The PDK used here is IHP SG13G2 with a modified .lib file: the timing, capacitance and power values were changed, while the .lef, .gds and wire RC files are unchanged. All results below are for the modified .lib, and differ from what the original PDK gives.

$ cat src/rtl/multi_alarm.sv
// Multi-channel alarm: editable H:M:S and enable per channel, button lockout, match/ring/snooze/timeout.
// The buzzer output is named buzz because "do" is a reserved word in SystemVerilog.
module multi_alarm #(
  parameter int N_ALARMS   = 4,
  parameter int MODE_ID    = 5,
  parameter int LOCKOUT    = 2000,
  parameter int SNOOZE_SEC = 300,
  parameter int RING_SEC   = 60,
  parameter int SW         = (N_ALARMS > 1) ? $clog2(N_ALARMS) : 1
) (
  input  logic                newclk,
  input  logic                rst_n,
  input  logic [5:0]          mode,
  input  logic                up,
  input  logic                down,
  input  logic                left,
  input  logic                right,
  input  logic                middle,
  input  logic [10:0]         hour,
  input  logic [10:0]         minute,
  input  logic [10:0]         second,
  input  logic                sec_tick,
  input  logic                switch,
  input  logic                snooze,
  input  logic                ext_trig,
  output logic [2:0]          alarm_mode,
  output logic [SW-1:0]       sel,
  output logic [10:0]         temp_hour,
  output logic [10:0]         temp_minute,
  output logic [10:0]         temp_second,
  output logic [N_ALARMS-1:0] en_mask,
  output logic                buzz,
  output logic [SW-1:0]       ring_id,
  output logic                snoozing
);

  localparam logic [2:0] ST_IDLE = 3'd0;
  localparam logic [2:0] ST_SEC  = 3'd1;
  localparam logic [2:0] ST_MIN  = 3'd2;
  localparam logic [2:0] ST_HOUR = 3'd3;
  localparam logic [SW-1:0] SEL_TOP = SW'(N_ALARMS - 1);

  logic [N_ALARMS-1:0][10:0] t_h, t_m, t_s;
  logic [N_ALARMS-1:0][10:0] nxt_h, nxt_m, nxt_s;
  logic [N_ALARMS-1:0]       nxt_en, hit;
  logic [2:0]                nxt_am;
  logic [SW-1:0]             nxt_sel, hit_id, nxt_rid;
  logic                      lock, any_btn, acc, mode_on, match_ok;
  logic [31:0]               lk_cnt, rcnt, scnt, nxt_rcnt, nxt_scnt;
  logic                      nxt_buzz, nxt_snz, snz_exp;

  function automatic logic [10:0] fwd(input logic [10:0] v, input logic [10:0] top);
    return (v >= top) ? 11'd0 : v + 11'd1;
  endfunction

  function automatic logic [10:0] back(input logic [10:0] v, input logic [10:0] top);
    return (v == 11'd0) ? top : v - 11'd1;
  endfunction

  assign mode_on = (mode == 6'(MODE_ID));
  assign any_btn = up | down | left | right | middle;
  assign acc     = mode_on && !lock && any_btn;

  // Lockout: set by an accepted press, cleared by LOCKOUT consecutive all-idle cycles.
  always_ff @(posedge newclk or negedge rst_n) begin
    if (!rst_n) begin
      lock   <= 1'b0;
      lk_cnt <= '0;
    end else if (acc) begin
      lock   <= 1'b1;
      lk_cnt <= '0;
    end else if (lock) begin
      if (any_btn) lk_cnt <= '0;
      else if (lk_cnt + 32'd1 >= 32'(LOCKOUT)) begin
        lock   <= 1'b0;
        lk_cnt <= '0;
      end else lk_cnt <= lk_cnt + 32'd1;
    end
  end

  always_comb begin
    nxt_am  = mode_on ? alarm_mode : ST_IDLE;
    nxt_sel = sel;
    nxt_en  = en_mask;
    nxt_h   = t_h;
    nxt_m   = t_m;
    nxt_s   = t_s;
    if (acc) begin
      if (alarm_mode == ST_IDLE) begin
        if (middle) nxt_am = ST_SEC;
        else if (left) nxt_en[sel] = ~en_mask[sel];
        else if (!right) begin
          if (up) nxt_sel = (sel == SEL_TOP) ? '0 : sel + 1'b1;
          else if (down) nxt_sel = (sel == '0) ? SEL_TOP : sel - 1'b1;
        end
      end else begin
        if (middle) nxt_am = ST_IDLE;
        else if (left) begin
          case (alarm_mode)
            ST_SEC:  nxt_am = ST_MIN;
            ST_MIN:  nxt_am = ST_HOUR;
            default: nxt_am = ST_SEC;
          endcase
        end else if (right) begin
          case (alarm_mode)
            ST_SEC:  nxt_am = ST_HOUR;
            ST_HOUR: nxt_am = ST_MIN;
            default: nxt_am = ST_SEC;
          endcase
        end else begin
          case (alarm_mode)
            ST_SEC:  nxt_s[sel] = up ? fwd(t_s[sel], 11'd59) : back(t_s[sel], 11'd59);
            ST_MIN:  nxt_m[sel] = up ? fwd(t_m[sel], 11'd59) : back(t_m[sel], 11'd59);
            default: nxt_h[sel] = up ? fwd(t_h[sel], 11'd23) : back(t_h[sel], 11'd23);
          endcase
        end
      end
    end
  end

  for (genvar k = 0; k < N_ALARMS; k++) begin : g_hit
    assign hit[k] = en_mask[k] && (t_h[k] == hour) && (t_m[k] == minute) && (t_s[k] == second);
  end

  always_comb begin
    hit_id = '0;
    for (int k = N_ALARMS - 1; k >= 0; k--)
      if (hit[k]) hit_id = SW'(k);
  end

  assign match_ok = sec_tick && (alarm_mode == ST_IDLE) && (|hit);
  assign snz_exp  = snoozing && sec_tick && (scnt <= 32'd1);

  // Ring events in priority order: switch, snooze, snooze expiry, match, ext_trig, timeout.
  always_comb begin
    nxt_buzz = buzz;
    nxt_rid  = ring_id;
    nxt_snz  = snoozing;
    nxt_rcnt = rcnt;
    nxt_scnt = scnt;
    if (snoozing && sec_tick && scnt > 32'd1) nxt_scnt = scnt - 32'd1;
    if (switch) begin
      nxt_buzz = 1'b0;
      nxt_snz  = 1'b0;
    end else if (snooze && buzz) begin
      nxt_buzz = 1'b0;
      nxt_snz  = 1'b1;
      nxt_scnt = 32'(SNOOZE_SEC);
    end else if (snz_exp) begin
      nxt_snz  = 1'b0;
      nxt_scnt = '0;
      nxt_buzz = 1'b1;
      nxt_rcnt = 32'(RING_SEC);
    end else if (match_ok) begin
      nxt_buzz = 1'b1;
      nxt_rid  = hit_id;
      nxt_snz  = 1'b0;
      nxt_rcnt = 32'(RING_SEC);
    end else if (ext_trig) begin
      nxt_buzz = 1'b1;
      nxt_rcnt = 32'(RING_SEC);
    end else if (buzz && sec_tick) begin
      if (rcnt <= 32'd1) begin
        nxt_buzz = 1'b0;
        nxt_rcnt = '0;
      end else nxt_rcnt = rcnt - 32'd1;
    end
  end

  always_ff @(posedge newclk or negedge rst_n) begin
    if (!rst_n) begin
      alarm_mode  <= ST_IDLE;
      sel         <= '0;
      en_mask     <= '0;
      t_h         <= '0;
      t_m         <= '0;
      t_s         <= '0;
      temp_hour   <= '0;
      temp_minute <= '0;
      temp_second <= '0;
      buzz        <= 1'b0;
      ring_id     <= '0;
      snoozing    <= 1'b0;
      rcnt        <= '0;
      scnt        <= '0;
    end else begin
      alarm_mode  <= nxt_am;
      sel         <= nxt_sel;
      en_mask     <= nxt_en;
      t_h         <= nxt_h;
      t_m         <= nxt_m;
      t_s         <= nxt_s;
      temp_hour   <= nxt_h[nxt_sel];
      temp_minute <= nxt_m[nxt_sel];
      temp_second <= nxt_s[nxt_sel];
      buzz        <= nxt_buzz;
      ring_id     <= nxt_rid;
      snoozing    <= nxt_snz;
      rcnt        <= nxt_rcnt;
      scnt        <= nxt_scnt;
    end
  end

endmodule

$ cat config.mk
export PLATFORM = ihp-sg13g2
export DESIGN_NAME = multi_alarm
export DESIGN_NICKNAME = d
export VERILOG_FILES = /design/src/rtl/multi_alarm.sv
export SDC_FILE = /design/constraint.sdc
export NUM_CORES = 1
export LEC_CHECK = 0
export BUFFER_PORTS_ARGS = -buffer_cell sg13g2_buf_4
export CORE_MARGIN = 20
export CORE_UTILIZATION = 25
export DETAILED_ROUTE_END_ITERATION = 8
export GPL_TIMING_DRIVEN = 0
export LIB_FILES = /design/modified/sg13g2_stdcell_typ_1p20V_25C.lib
export PLACE_DENSITY_LB_ADDON = 0.08
export SYNTH_ARGS = -nofsm -noshare
export SYNTH_HDL_FRONTEND = slang
export SYNTH_SLANG_ARGS = --single-unit
export TNS_END_PERCENT = 1
$ cat constraint.sdc
create_clock -name newclk -period 2.75 [get_ports newclk]
set_clock_uncertainty 0.1 [all_clocks]
set_input_delay 0.4125 -clock newclk [delete_from_list [all_inputs] [get_ports newclk]]
set_output_delay 0.4125 -clock newclk [all_outputs]
set_load 0.05 [all_outputs]
$ cat ihp-sg13g2_excerpts/config.mk
# Some lines of ihp-sg13g2/config.mk
# The design's config.mk overrides what is set with ?=.
export DONT_USE_CELLS += \
sg13g2_lgcp_1 \
sg13g2_sighold \
sg13g2_slgcp_1 \
sg13g2_dfrbp_2
export IO_PLACER_V ?= Metal2
export IO_PLACER_H ?= Metal3
export MIN_ROUTING_LAYER    ?= Metal2
export MAX_ROUTING_LAYER    ?= Metal5
$ cat ihp-sg13g2_excerpts/tech.lef
# Some lines of ihp-sg13g2/lef/sg13g2_tech.lef
LAYER Metal2
  TYPE ROUTING ;
  DIRECTION VERTICAL ;
  PITCH 0.48 ;
  WIDTH 0.20 ;
END Metal2
LAYER Metal3
  TYPE ROUTING ;
  DIRECTION HORIZONTAL ;
  PITCH 0.42 ;
  WIDTH 0.20 ;
END Metal3
LAYER Metal4
  TYPE ROUTING ;
  DIRECTION VERTICAL ;
  PITCH 0.48 ;
  WIDTH 0.20 ;
END Metal4
LAYER Metal5
  TYPE ROUTING ;
  DIRECTION HORIZONTAL ;
  PITCH 0.42 ;
  WIDTH 0.20 ;
END Metal5
# Some lines of ihp-sg13g2/lef/sg13g2_stdcell.lef
SITE CoreSite
  CLASS CORE ;
  SIZE 0.48 BY 3.78 ;
END CoreSite
$ cat ihp-sg13g2_excerpts/setRC.tcl
# Some lines of ihp-sg13g2/setRC.tcl
# kohm/um and pF/um, for estimates until the routed wires are extracted.
set_layer_rc -layer Metal2 -resistance 2.53519E-03 -capacitance 1.69121E-04
set_layer_rc -layer Metal3 -resistance 1.54329E-03 -capacitance 1.82832E-04
set_layer_rc -layer Metal4 -resistance 6.31424E-04 -capacitance 1.66454E-04
set_layer_rc -layer Metal5 -resistance 6.84051E-04 -capacitance 8.57431E-05
set_wire_rc -signal -resistance 2.07259E-03 -capacitance 1.73072E-04
set_wire_rc -clock -resistance 2.48603E-03 -capacitance 1.44812E-04
$ cat ihp-sg13g2_excerpts/modified/cells.lib
/* Modified .lib (not the original IHP SG13G2 values) */
/* Excerpt of the modified library that the flow read. Cells: for some kinds of gate, the type with
   the most total area after synthesis. Some cells of the worst setup path after layout are
   included. Delay tables are given for some arcs of that path, cut to the rows and columns near its
   slews and loads. Of an arc's conditions, only those that set its delay on the path are kept.
   Further tables are examples, with their first few index points only. Other cells, attributes and
   tables are omitted. */
/* /design/modified/sg13g2_stdcell_typ_1p20V_25C.lib (modified) */
library (sg13g2_stdcell_typ_1p20V_25C) {
  delay_model : table_lookup;
  capacitive_load_unit (1,pf);
  leakage_power_unit : "1pW";
  time_unit : "1ns";
  voltage_unit : "1V";
  nom_voltage : 1.2;
  power_lut_template (POWER_7x7ds1) {
    variable_1 : input_transition_time;
    variable_2 : total_output_net_capacitance;
  }
  lu_table_template (TIMING_DELAY_7x7ds1) {
    variable_1 : input_net_transition;
    variable_2 : total_output_net_capacitance;
  }
  power_lut_template (passive_POWER_7x1ds1) {
    variable_1 : input_transition_time;
  }
  cell (sg13g2_a21oi_1) {
    area : 9.072;
    cell_leakage_power : 131.649;
    pin (Y) {
      direction : "output";
      function : "!((A1*A2)+B1)";
      timing () {
        related_pin : "A1";
        timing_sense : negative_unate;
        timing_type : combinational;
        cell_rise (TIMING_DELAY_7x7ds1) {
          index_1 ("0.0186, 0.0966");
          index_2 ("0.001, 0.0234");
          values ( \
            "0.0464411, 0.176916", \
            "0.0719213, 0.20905" \
          );
        }
      }
    }
    pin (A1) {
      direction : "input";
      capacitance : 0.00304406;
    }
    pin (A2) {
      direction : "input";
      capacitance : 0.00307998;
    }
    pin (B1) {
      direction : "input";
      capacitance : 0.00290707;
    }
  }
  cell (sg13g2_and2_1) {
    area : 9.072;
    cell_leakage_power : 295.862;
    pin (X) {
      direction : "output";
      function : "(A*B)";
      timing () {
        related_pin : "A";
        timing_sense : positive_unate;
        timing_type : combinational;
        cell_rise (TIMING_DELAY_7x7ds1) {
          index_1 ("0.0186, 0.0966");
          index_2 ("0.001, 0.0234, 0.039");
          values ( \
            "0.078894, 0.160748, 0.212754", \
            "0.1172, 0.200212, 0.252128" \
          );
        }
      }
    }
    pin (A) {
      direction : "input";
      capacitance : 0.00246628;
    }
    pin (B) {
      direction : "input";
      capacitance : 0.00246004;
    }
  }
  cell (sg13g2_buf_1) {
    area : 7.2576;
    cell_leakage_power : 208.499;
    pin (X) {
      direction : "output";
      function : "A";
      timing () {
        related_pin : "A";
        timing_sense : positive_unate;
        timing_type : combinational;
        cell_rise (TIMING_DELAY_7x7ds1) {
          index_1 ("0.0186, 0.0966");
          index_2 ("0.108, 0.18");
          values ( \
            "0.259717, 0.407901", \
            "0.284918, 0.43303" \
          );
        }
      }
    }
    pin (A) {
      direction : "input";
      capacitance : 0.0024671;
    }
  }
  cell (sg13g2_dfrbpq_1) {
    area : 48.9888;
    cell_leakage_power : 663.671;
    pin (Q) {
      direction : "output";
      function : "IQ";
      timing () {
        related_pin : "CLK";
        timing_sense : non_unate;
        timing_type : rising_edge;
        cell_rise (TIMING_DELAY_7x7ds1) {
          index_1 ("0.0186, 0.0966");
          index_2 ("0.001, 0.0234, 0.039, 0.0648");
          values ( \
            "0.12036, 0.170598, 0.203951, 0.259291", \
            "0.14929, 0.199971, 0.233413, 0.288477" \
          );
        }
      }
    }
    pin (CLK) {
      direction : "input";
      capacitance : 0.00238192;
      internal_power () {
        rise_power (passive_POWER_7x1ds1) {
          index_1 ("0.0186, 0.0966, 0.174");
          values ( \
            "0.0178958, 0.01727, 0.0173128" \
          );
        }
      }
    }
    pin (D) {
      direction : "input";
      capacitance : 0.00122087;
    }
    pin (RESET_B) {
      direction : "input";
      capacitance : 0.00437453;
    }
    ff (IQ,IQN) {
      clear : "RESET_B'";
      clocked_on : "CLK";
      next_state : "D";
    }
  }
  cell (sg13g2_inv_1) {
    area : 5.4432;
    cell_leakage_power : 144.907;
    pin (Y) {
      direction : "output";
      function : "!(A)";
      timing () {
        related_pin : "A";
        timing_sense : negative_unate;
        timing_type : combinational;
        cell_rise (TIMING_DELAY_7x7ds1) {
          index_1 ("0.0186, 0.0966");
          index_2 ("0.001, 0.0234, 0.039");
          values ( \
            "0.0250889, 0.103574, 0.156327", \
            "0.0485967, 0.155402, 0.210257" \
          );
        }
      }
    }
    pin (A) {
      direction : "input";
      capacitance : 0.00240866;
    }
  }
  cell (sg13g2_mux4_1) {
    area : 38.1024;
    cell_leakage_power : 599.818;
    pin (X) {
      direction : "output";
      function : "(A0*(!S0*!S1))+(A1*(S0*!S1))+(A2*(!S0*S1))+(A3*(S0*S1))";
      timing () {
        related_pin : "S0";
        timing_sense : negative_unate;
        timing_type : combinational;
        when : "(A2 * !A3 * S1)";
        cell_fall (TIMING_DELAY_7x7ds1) {
          index_1 ("0.174, 0.3294, 0.6408");
          index_2 ("0.0234, 0.039");
          values ( \
            "0.377844, 0.422129", \
            "0.418883, 0.462988", \
            "0.480809, 0.524767" \
          );
        }
      }
      internal_power () {
        related_pin : "S1";
        rise_power (POWER_7x7ds1) {
          index_1 ("0.0186, 0.0966, 0.174");
          index_2 ("0.001, 0.0234");
          values ( \
            "0.0110803, 0.0115261", \
            "0.0115175, 0.0120575", \
            "0.0119227, 0.0123311" \
          );
        }
      }
    }
    pin (A0) {
      direction : "input";
      capacitance : 0.00242069;
    }
    pin (A1) {
      direction : "input";
      capacitance : 0.00240097;
    }
    pin (A2) {
      direction : "input";
      capacitance : 0.00241951;
    }
    pin (A3) {
      direction : "input";
      capacitance : 0.00247324;
    }
    pin (S0) {
      direction : "input";
      capacitance : 0.00717644;
    }
    pin (S1) {
      direction : "input";
      capacitance : 0.0043657;
    }
  }
  cell (sg13g2_nand2_1) {
    area : 7.2576;
    cell_leakage_power : 93.4324;
    pin (Y) {
      direction : "output";
      function : "!(A*B)";
      timing () {
        related_pin : "B";
        timing_sense : negative_unate;
        timing_type : combinational;
        cell_fall (TIMING_DELAY_7x7ds1) {
          index_1 ("0.0186, 0.0966, 0.174");
          index_2 ("0.0234, 0.039, 0.0648");
          values ( \
            "0.139711, 0.209126, 0.323859", \
            "0.179915, 0.250186, 0.365201", \
            "0.214031, 0.287762, 0.404356" \
          );
        }
      }
    }
    pin (A) {
      direction : "input";
      capacitance : 0.0032611;
    }
    pin (B) {
      direction : "input";
      capacitance : 0.00336528;
    }
  }
  cell (sg13g2_nor2_1) {
    area : 7.2576;
    cell_leakage_power : 121.068;
    pin (Y) {
      direction : "output";
      function : "!(A+B)";
    }
    pin (A) {
      direction : "input";
      capacitance : 0.00264539;
    }
    pin (B) {
      direction : "input";
      capacitance : 0.00253958;
    }
  }
  cell (sg13g2_nor4_2) {
    area : 21.7728;
    pin (Y) {
      direction : "output";
      function : "!(A+B+C+D)";
      timing () {
        related_pin : "B";
        timing_sense : negative_unate;
        timing_type : combinational;
        cell_rise (TIMING_DELAY_7x7ds1) {
          index_1 ("0.0186, 0.0966");
          index_2 ("0.001, 0.0468");
          values ( \
            "0.10321, 0.369773", \
            "0.127819, 0.395671" \
          );
        }
      }
    }
    pin (A) {
      direction : "input";
      capacitance : 0.00501023;
    }
    pin (B) {
      direction : "input";
      capacitance : 0.00497393;
    }
    pin (C) {
      direction : "input";
      capacitance : 0.00493469;
    }
    pin (D) {
      direction : "input";
      capacitance : 0.00481455;
    }
  }
  cell (sg13g2_o21ai_1) {
    area : 9.072;
    cell_leakage_power : 157.034;
    pin (Y) {
      direction : "output";
      function : "!((A1+A2)*B1)";
      timing () {
        related_pin : "A1";
        timing_sense : negative_unate;
        timing_type : combinational;
        cell_rise (TIMING_DELAY_7x7ds1) {
          index_1 ("0.174, 0.3294, 0.6408");
          index_2 ("0.001, 0.0234");
          values ( \
            "0.129828, 0.323492", \
            "0.159805, 0.381354", \
            "0.201851, 0.477698" \
          );
        }
      }
      internal_power () {
        related_pin : "B1";
        rise_power (POWER_7x7ds1) {
          index_1 ("0.0186, 0.0966, 0.174");
          index_2 ("0.001, 0.0234, 0.039");
          values ( \
            "0.00231303, 0.00301445, 0.00300404", \
            "0.00210356, 0.00269209, 0.00274531", \
            "0.00230607, 0.00249452, 0.00268075" \
          );
        }
      }
    }
    pin (A1) {
      direction : "input";
      capacitance : 0.0043493;
    }
    pin (A2) {
      direction : "input";
      capacitance : 0.00430937;
    }
    pin (B1) {
      direction : "input";
      capacitance : 0.00414042;
    }
  }
  cell (sg13g2_or2_1) {
    area : 9.072;
    pin (X) {
      direction : "output";
      function : "(A+B)";
      timing () {
        related_pin : "B";
        timing_sense : positive_unate;
        timing_type : combinational;
        cell_fall (TIMING_DELAY_7x7ds1) {
          index_1 ("0.0186, 0.0966, 0.174, 0.3294");
          index_2 ("0.001, 0.0234");
          values ( \
            "0.089457, 0.156827", \
            "0.122696, 0.190966", \
            "0.146271, 0.216116", \
            "0.18066, 0.253646" \
          );
        }
      }
    }
    pin (A) {
      direction : "input";
      capacitance : 0.00209844;
    }
    pin (B) {
      direction : "input";
      capacitance : 0.00195255;
    }
  }
  cell (sg13g2_or4_1) {
    area : 14.5152;
    cell_leakage_power : 146.449;
    pin (X) {
      direction : "output";
      function : "(A+B+C+D)";
    }
    pin (A) {
      direction : "input";
      capacitance : 0.00219967;
    }
    pin (B) {
      direction : "input";
      capacitance : 0.00212258;
    }
    pin (C) {
      direction : "input";
      capacitance : 0.00209473;
    }
    pin (D) {
      direction : "input";
      capacitance : 0.00202495;
    }
  }
  cell (sg13g2_xnor2_1) {
    area : 14.5152;
    cell_leakage_power : 483.022;
    pin (Y) {
      direction : "output";
      function : "!(A^B)";
      timing () {
        related_pin : "A";
        timing_sense : non_unate;
        timing_type : combinational;
        cell_rise (TIMING_DELAY_7x7ds1) {
          index_1 ("0.0186, 0.0966");
          index_2 ("0.001, 0.0234");
          values ( \
            "0.0630995, 0.216241", \
            "0.0950478, 0.253556" \
          );
        }
      }
    }
    pin (A) {
      direction : "input";
      capacitance : 0.00505961;
    }
    pin (B) {
      direction : "input";
      capacitance : 0.00457948;
    }
  }
}
The following results are with the modified .lib, not the original.
## Use of the excerpt's cells after synthesis

Instances and area:

| cell | number | total area (um^2) |
|---|---|---|
| dfrbpq_1 | 254 | 12443.2 |
| mux4_1 | 50 | 1905.1 |
| o21ai_1 | 140 | 1270.1 |
| xnor2_1 | 86 | 1248.3 |
| nand2_1 | 155 | 1124.9 |
| buf_1 | 137 | 994.3 |
| nor2_1 | 127 | 921.7 |
| a21oi_1 | 85 | 771.1 |
| or4_1 | 16 | 232.2 |
| inv_1 | 41 | 223.2 |
| and2_1 | 24 | 217.7 |
| or2_1 | 23 | 208.7 |
| nor4_2 | 6 | 130.6 |
| types not in the excerpt (27) | 543 | 6459.9 |
| total | 1687 | 28151.1 |

## Worst setup path after layout, arc by arc

Loads are pin plus wire capacitance. Wire resistance can move a delay away from a plain table lookup.

| start of the path | value |
|---|---|
| path kind | register to register |
| clock arrival at the launching flip-flop | 0.1964 ns |

Arcs:

| cell | timing arc | edges | wire delay to the input (ns) | input slew (ns) | load (pF) | cell delay (ns) |
|---|---|---|---|---|---|---|
| dfrbpq_1 | CLK -> Q | rise -> rise | 0.0000 | 0.0177 | 0.0261 | 0.1759 |
| buf_16 | A -> X | rise -> rise | 0.0003 | 0.0860 | 0.1005 | 0.0788 |
| buf_16 | A -> X | rise -> rise | 0.0035 | 0.0302 | 0.0588 | 0.0531 |
| buf_1 | A -> X | rise -> rise | 0.0006 | 0.0207 | 0.1350 | 0.3136 |
| mux4_1 | S0 -> X | rise -> fall | 0.0036 | 0.4070 | 0.0246 | 0.4374 |
| or2_1 | B -> X | fall -> fall | 0.0007 | 0.1191 | 0.0028 | 0.1352 |
| buf_1 | A -> X | fall -> fall | 0.0000 | 0.0306 | 0.0168 | 0.0716 |
| or4_1 | D -> X | fall -> fall | 0.0002 | 0.0446 | 0.0044 | 0.1689 |
| buf_4 | A -> X | fall -> fall | 0.0000 | 0.0472 | 0.0210 | 0.0665 |
| xnor2_1 | A -> Y | fall -> rise | 0.0004 | 0.0228 | 0.0039 | 0.0848 |
| nand2_1 | B -> Y | rise -> fall | 0.0000 | 0.0827 | 0.0333 | 0.2164 |
| o21ai_1 | A1 -> Y | fall -> rise | 0.0009 | 0.2143 | 0.0171 | 0.2822 |
| nor2_1 | A -> Y | rise -> fall | 0.0005 | 0.2397 | 0.0080 | 0.1051 |
| nor4_2 | B -> Y | fall -> rise | 0.0001 | 0.0703 | 0.0189 | 0.2239 |

| at the end point | value |
|---|---|
| arrival | 2.6209 ns |
| required time | 2.7142 ns |
| setup slack | 0.0934 ns |

The following results are with the modified .lib, not the original.
==> key figures <==
Finish
  • Finished Layout Cells: 1898
  • N_diodes: 0
  • Share of layout cells above drive strength 1: 12.0%
  • Final core occ: 28.6%
  • Area Growth Syn to Fin: 13.0%
  • Fillers: 7505
  • Final nets: 1949

Clock tree
  • CTS buffer count: 41
  • CTS tree: built
  • Reg clk slew, reported paths: 0.02 ns
  • CTS sink cnt: 254
  • Cts hold-fix bufs: 0
  • H-tree depth: 3
  • CTS root buffer: buf_16
  • Clk buf depth: 3
  • Worst skew pair latency: 0.20 ns

Floorplan
  • Die W: 376 µm
  • Full die area: 0.141 mm²
  • Top Ports: 96
  • Row count: 88
  • Die H: 376 µm
  • CORE AREA: 0.111 mm²
  • Well tap count: 0
  • Starting Density: 25.3%

Place
  • Final GP Congestion: 0.516
  • Inst Count DP: 1852
  • Hpwl dp: 68400 µm
  • Pre-CTS setup slack: -0.690 ns
  • Port Buffers: 58

Worst setup path
  • Crit path from: sel[0]
  • FF-to-FF End: temp_minute[8]
  • Max FO, Critical Path: 8
  • Worst path bufs/invs: 5
  • Setup crit end kind: flip-flop
  • CP Capture Point: temp_minute[8]
  • Register-to-Register Path Depth: 13
  • Flop-to-flop setup slack: 0.09 ns
  • Worst EP required: 2.71 ns
  • WS Path Type: flip-flop to flip-flop
  • Family with the most delay on the worst path: simple AND/OR/NAND/NOR gates
  • Slowest cell delay on critical path: 0.44 ns
  • Worst-path cell chain: buf_16, buf_16, buf_1, mux4_1, or2_1, buf_1, or4_1, buf_4, xnor2_1, nand2_1, o21ai_1, nor2_1, nor4_2
  • R2R Path Start: sel[0]
  • CP Depth: 13
  • Slowest CP cell: mux4_1
  • CP arrival: 2.62 ns
  • Startpoint types: flip-flop

Timing
  • Slew headroom: 79.7%
  • Pins over their fanout limit: 0
  • Actual slew at the worst max-slew pin: 0.510 ns
  • Setup violators final: 0
  • Slew Viols, Final: 0
  • Setup TNS: 0 ns
  • FMAX: 376 MHz
  • Setup ws final: 0.0934 ns
  • Period utilization: 96.6%
  • Final Hold Fails: 0
  • Tmin final: 2.66 ns

Drt
  • First-pass detailed-route iteration total: 5
  • Avg WL per Cell: 45.6 µm
  • Routed Antenna Nets: 0
  • Vias after detailed routing: 13100
  • DR vias/cell: 6.88
  • Final wirelength: 86500 µm
  • DRC: 0
  • Initial DRC Count: 682

Logic synthesis
  • Mean Syn Cell Area: 16.7 µm²
  • Xor/xnor share of the synthesized area: 8.46%
  • Mux cell area share after synthesis: 9.80%
  • Main synth FF type: dfrbpq_1
  • YS warnings: 1
  • Synthesized area: 0.0282 mm²
  • Post-synthesis sequential area ratio: 44.2%
  • Cell variety after synth: 40
  • Simple-gate area share of the yosys netlist: 20.5%
  • Syn_nets: 1737
  • Synth Register Bits: 254
  • Largest family of logic cells by synthesized area: simple AND/OR/NAND/NOR gates
  • Cells after Synth: 1687
  • Complex-gate fraction of the synthesized area: 9.56%

Outcome
  • Outcome: finished, final reports clean

Power and ir drop
  • Worst vdd ir: 7910 µV
  • Pwr/cell area: 434 mW/mm²
  • Leak pwr: 9480 nW

Global routing
  • Vias in the first global route: 13700
  • GRT overflow: 0
  • Antenna violations before repair: 1
  • First-pass GRT wire length: 120000 µm
  • Largest net degree at the start of global routing: 9
  • All-layer global routing usage: 7.89%

Flow run
  • Max-cap viol count: 0

Min path
  • HP Class: flip-flop to flip-flop
[area by class of cell]
type	instances	area, µm²	share of cell area [%]
Multi-Input combinational cell	1183	13700	43.0
Sequential cell	254	12400	39.1
Buffer	207	1860	5.86
Clock buffer	41	1860	5.84
Timing Repair Buffer	169	1710	5.38
Inverter	43	238	0.747
Clock inverter	1	7.26	0.0228
[registers in the layout, indices dropped and copies added (netlist names), 32 cells and up]
| signal | flops |
|---|---|
| t_s | 44 |
| t_m | 44 |
| t_h | 44 |
| rcnt | 32 |
| scnt | 32 |
[cells in the mapped netlist (6+ instances only)]
cell type / count / share of area, %
inv_1: 41 / 0.79
nor3_1: 50 / 1.6
and3_1: 10 / 0.45
nor2_1: 127 / 3.3
nand2_2: 6 / 0.23
a21oi_1: 85 / 2.7
nand2b_1: 60 / 1.9
nand3_1: 43 / 1.4
or4_1: 16 / 0.82
a221oi_1: 9 / 0.46
a22oi_1: 30 / 1.2
xnor2_1: 86 / 4.4
and2_1: 24 / 0.77
mux4_1: 50 / 6.8
or2_1: 23 / 0.74
buf_4: 14 / 0.72
nor4_2: 6 / 0.46
nand4_1: 43 / 1.7
nor4_1: 34 / 1.3
dfrbpq_1: 254 / 44
a21o_1: 13 / 0.59
buf_1: 137 / 3.5
nor2b_1: 17 / 0.55
mux2_1: 47 / 3.0
buf_2: 50 / 1.6
nand2_1: 155 / 4.0
or3_1: 13 / 0.59
o21ai_1: 140 / 4.5
xor2_1: 78 / 4.0
[metal layers]
layer | vias to the layer above | track usage (%) | wire length (µm)
Metal1 | 6444 | - | -
Metal5 | - | 0 | 53
Metal2 | 6402 | 18.2 | 43400
Metal3 | 213 | 13.6 | 41300
Metal4 | 6 | 0.116 | 1730
[cell families after synthesis]
| group | after synthesis |
|---|---|
| DFF | 254 |
| buffers and inverters | 250 |
| and+or+nand+nor | 643 |
| muxes | 97 |
| AOI/OAI and AO/OA | 279 |
| xor gates and xnor gates | 164 |
[cell usage in the layout, fill, tap and decap left out, types with 64 or more instances in the layout]
cell,n
o21ai_1,140
xor2_1,78
xnor2_1,86
buf_2,64
a21oi_1,85
buf_1,229
dfrbpq_1,254
nand2_1,151
nor2_1,125
buf_4,76
[through the flow]
stage | area (µm²) | power [mW] | hold slack (ns)
floorplan | 28200 | 9.07 | 0.103
global placement | 29000 | 9.37 | 0.118
detailed placement | 29800 | 9.41 | 0.117
CTS | 31700 | 13.8 | 0.122
global route | 31800 | 14.1 | 0.129
finish | 31800 | 13.8 | 0.120
[report_power, final]
part | switching (mW) | internal (mW)
clock network | 1.23 | 3.20
registers | 0.0548 | 8.39
logic | 0.453 | 0.467
total | 1.74 | 12.1
[how the worst min path moves through the flow]
stage	slack, ns	to	cells past startpoint	start
2_1_floorplan	0.10	rcnt[31]	2	rcnt[31]
3_3_place_gp	0.12	scnt[31]	2	scnt[31]
3_5_place_dp	0.12	scnt[31]	2	scnt[31]
4_1_cts	0.12	scnt[31]	2	scnt[31]
5_1_grt	0.13	scnt[31]	2	scnt[31]
6_report	0.12	scnt[31]	2	scnt[31]
[what timing repair did]
action                                  in CTS  in global routing
endpoints found under the setup margin      74                 29
gates cloned                                 0                  0
resized for setup                           17                 15
pin swaps                                    1                  4
setup buffers                                0                  4
[tightest hold or removal path, cell delays in order (launching register included)]
cell and delay (ns):
dfrbpq_1 0.13, nand2_1 0.04, a21oi_1 0.03
Note: power is estimated with default switching activity, not from simulation.
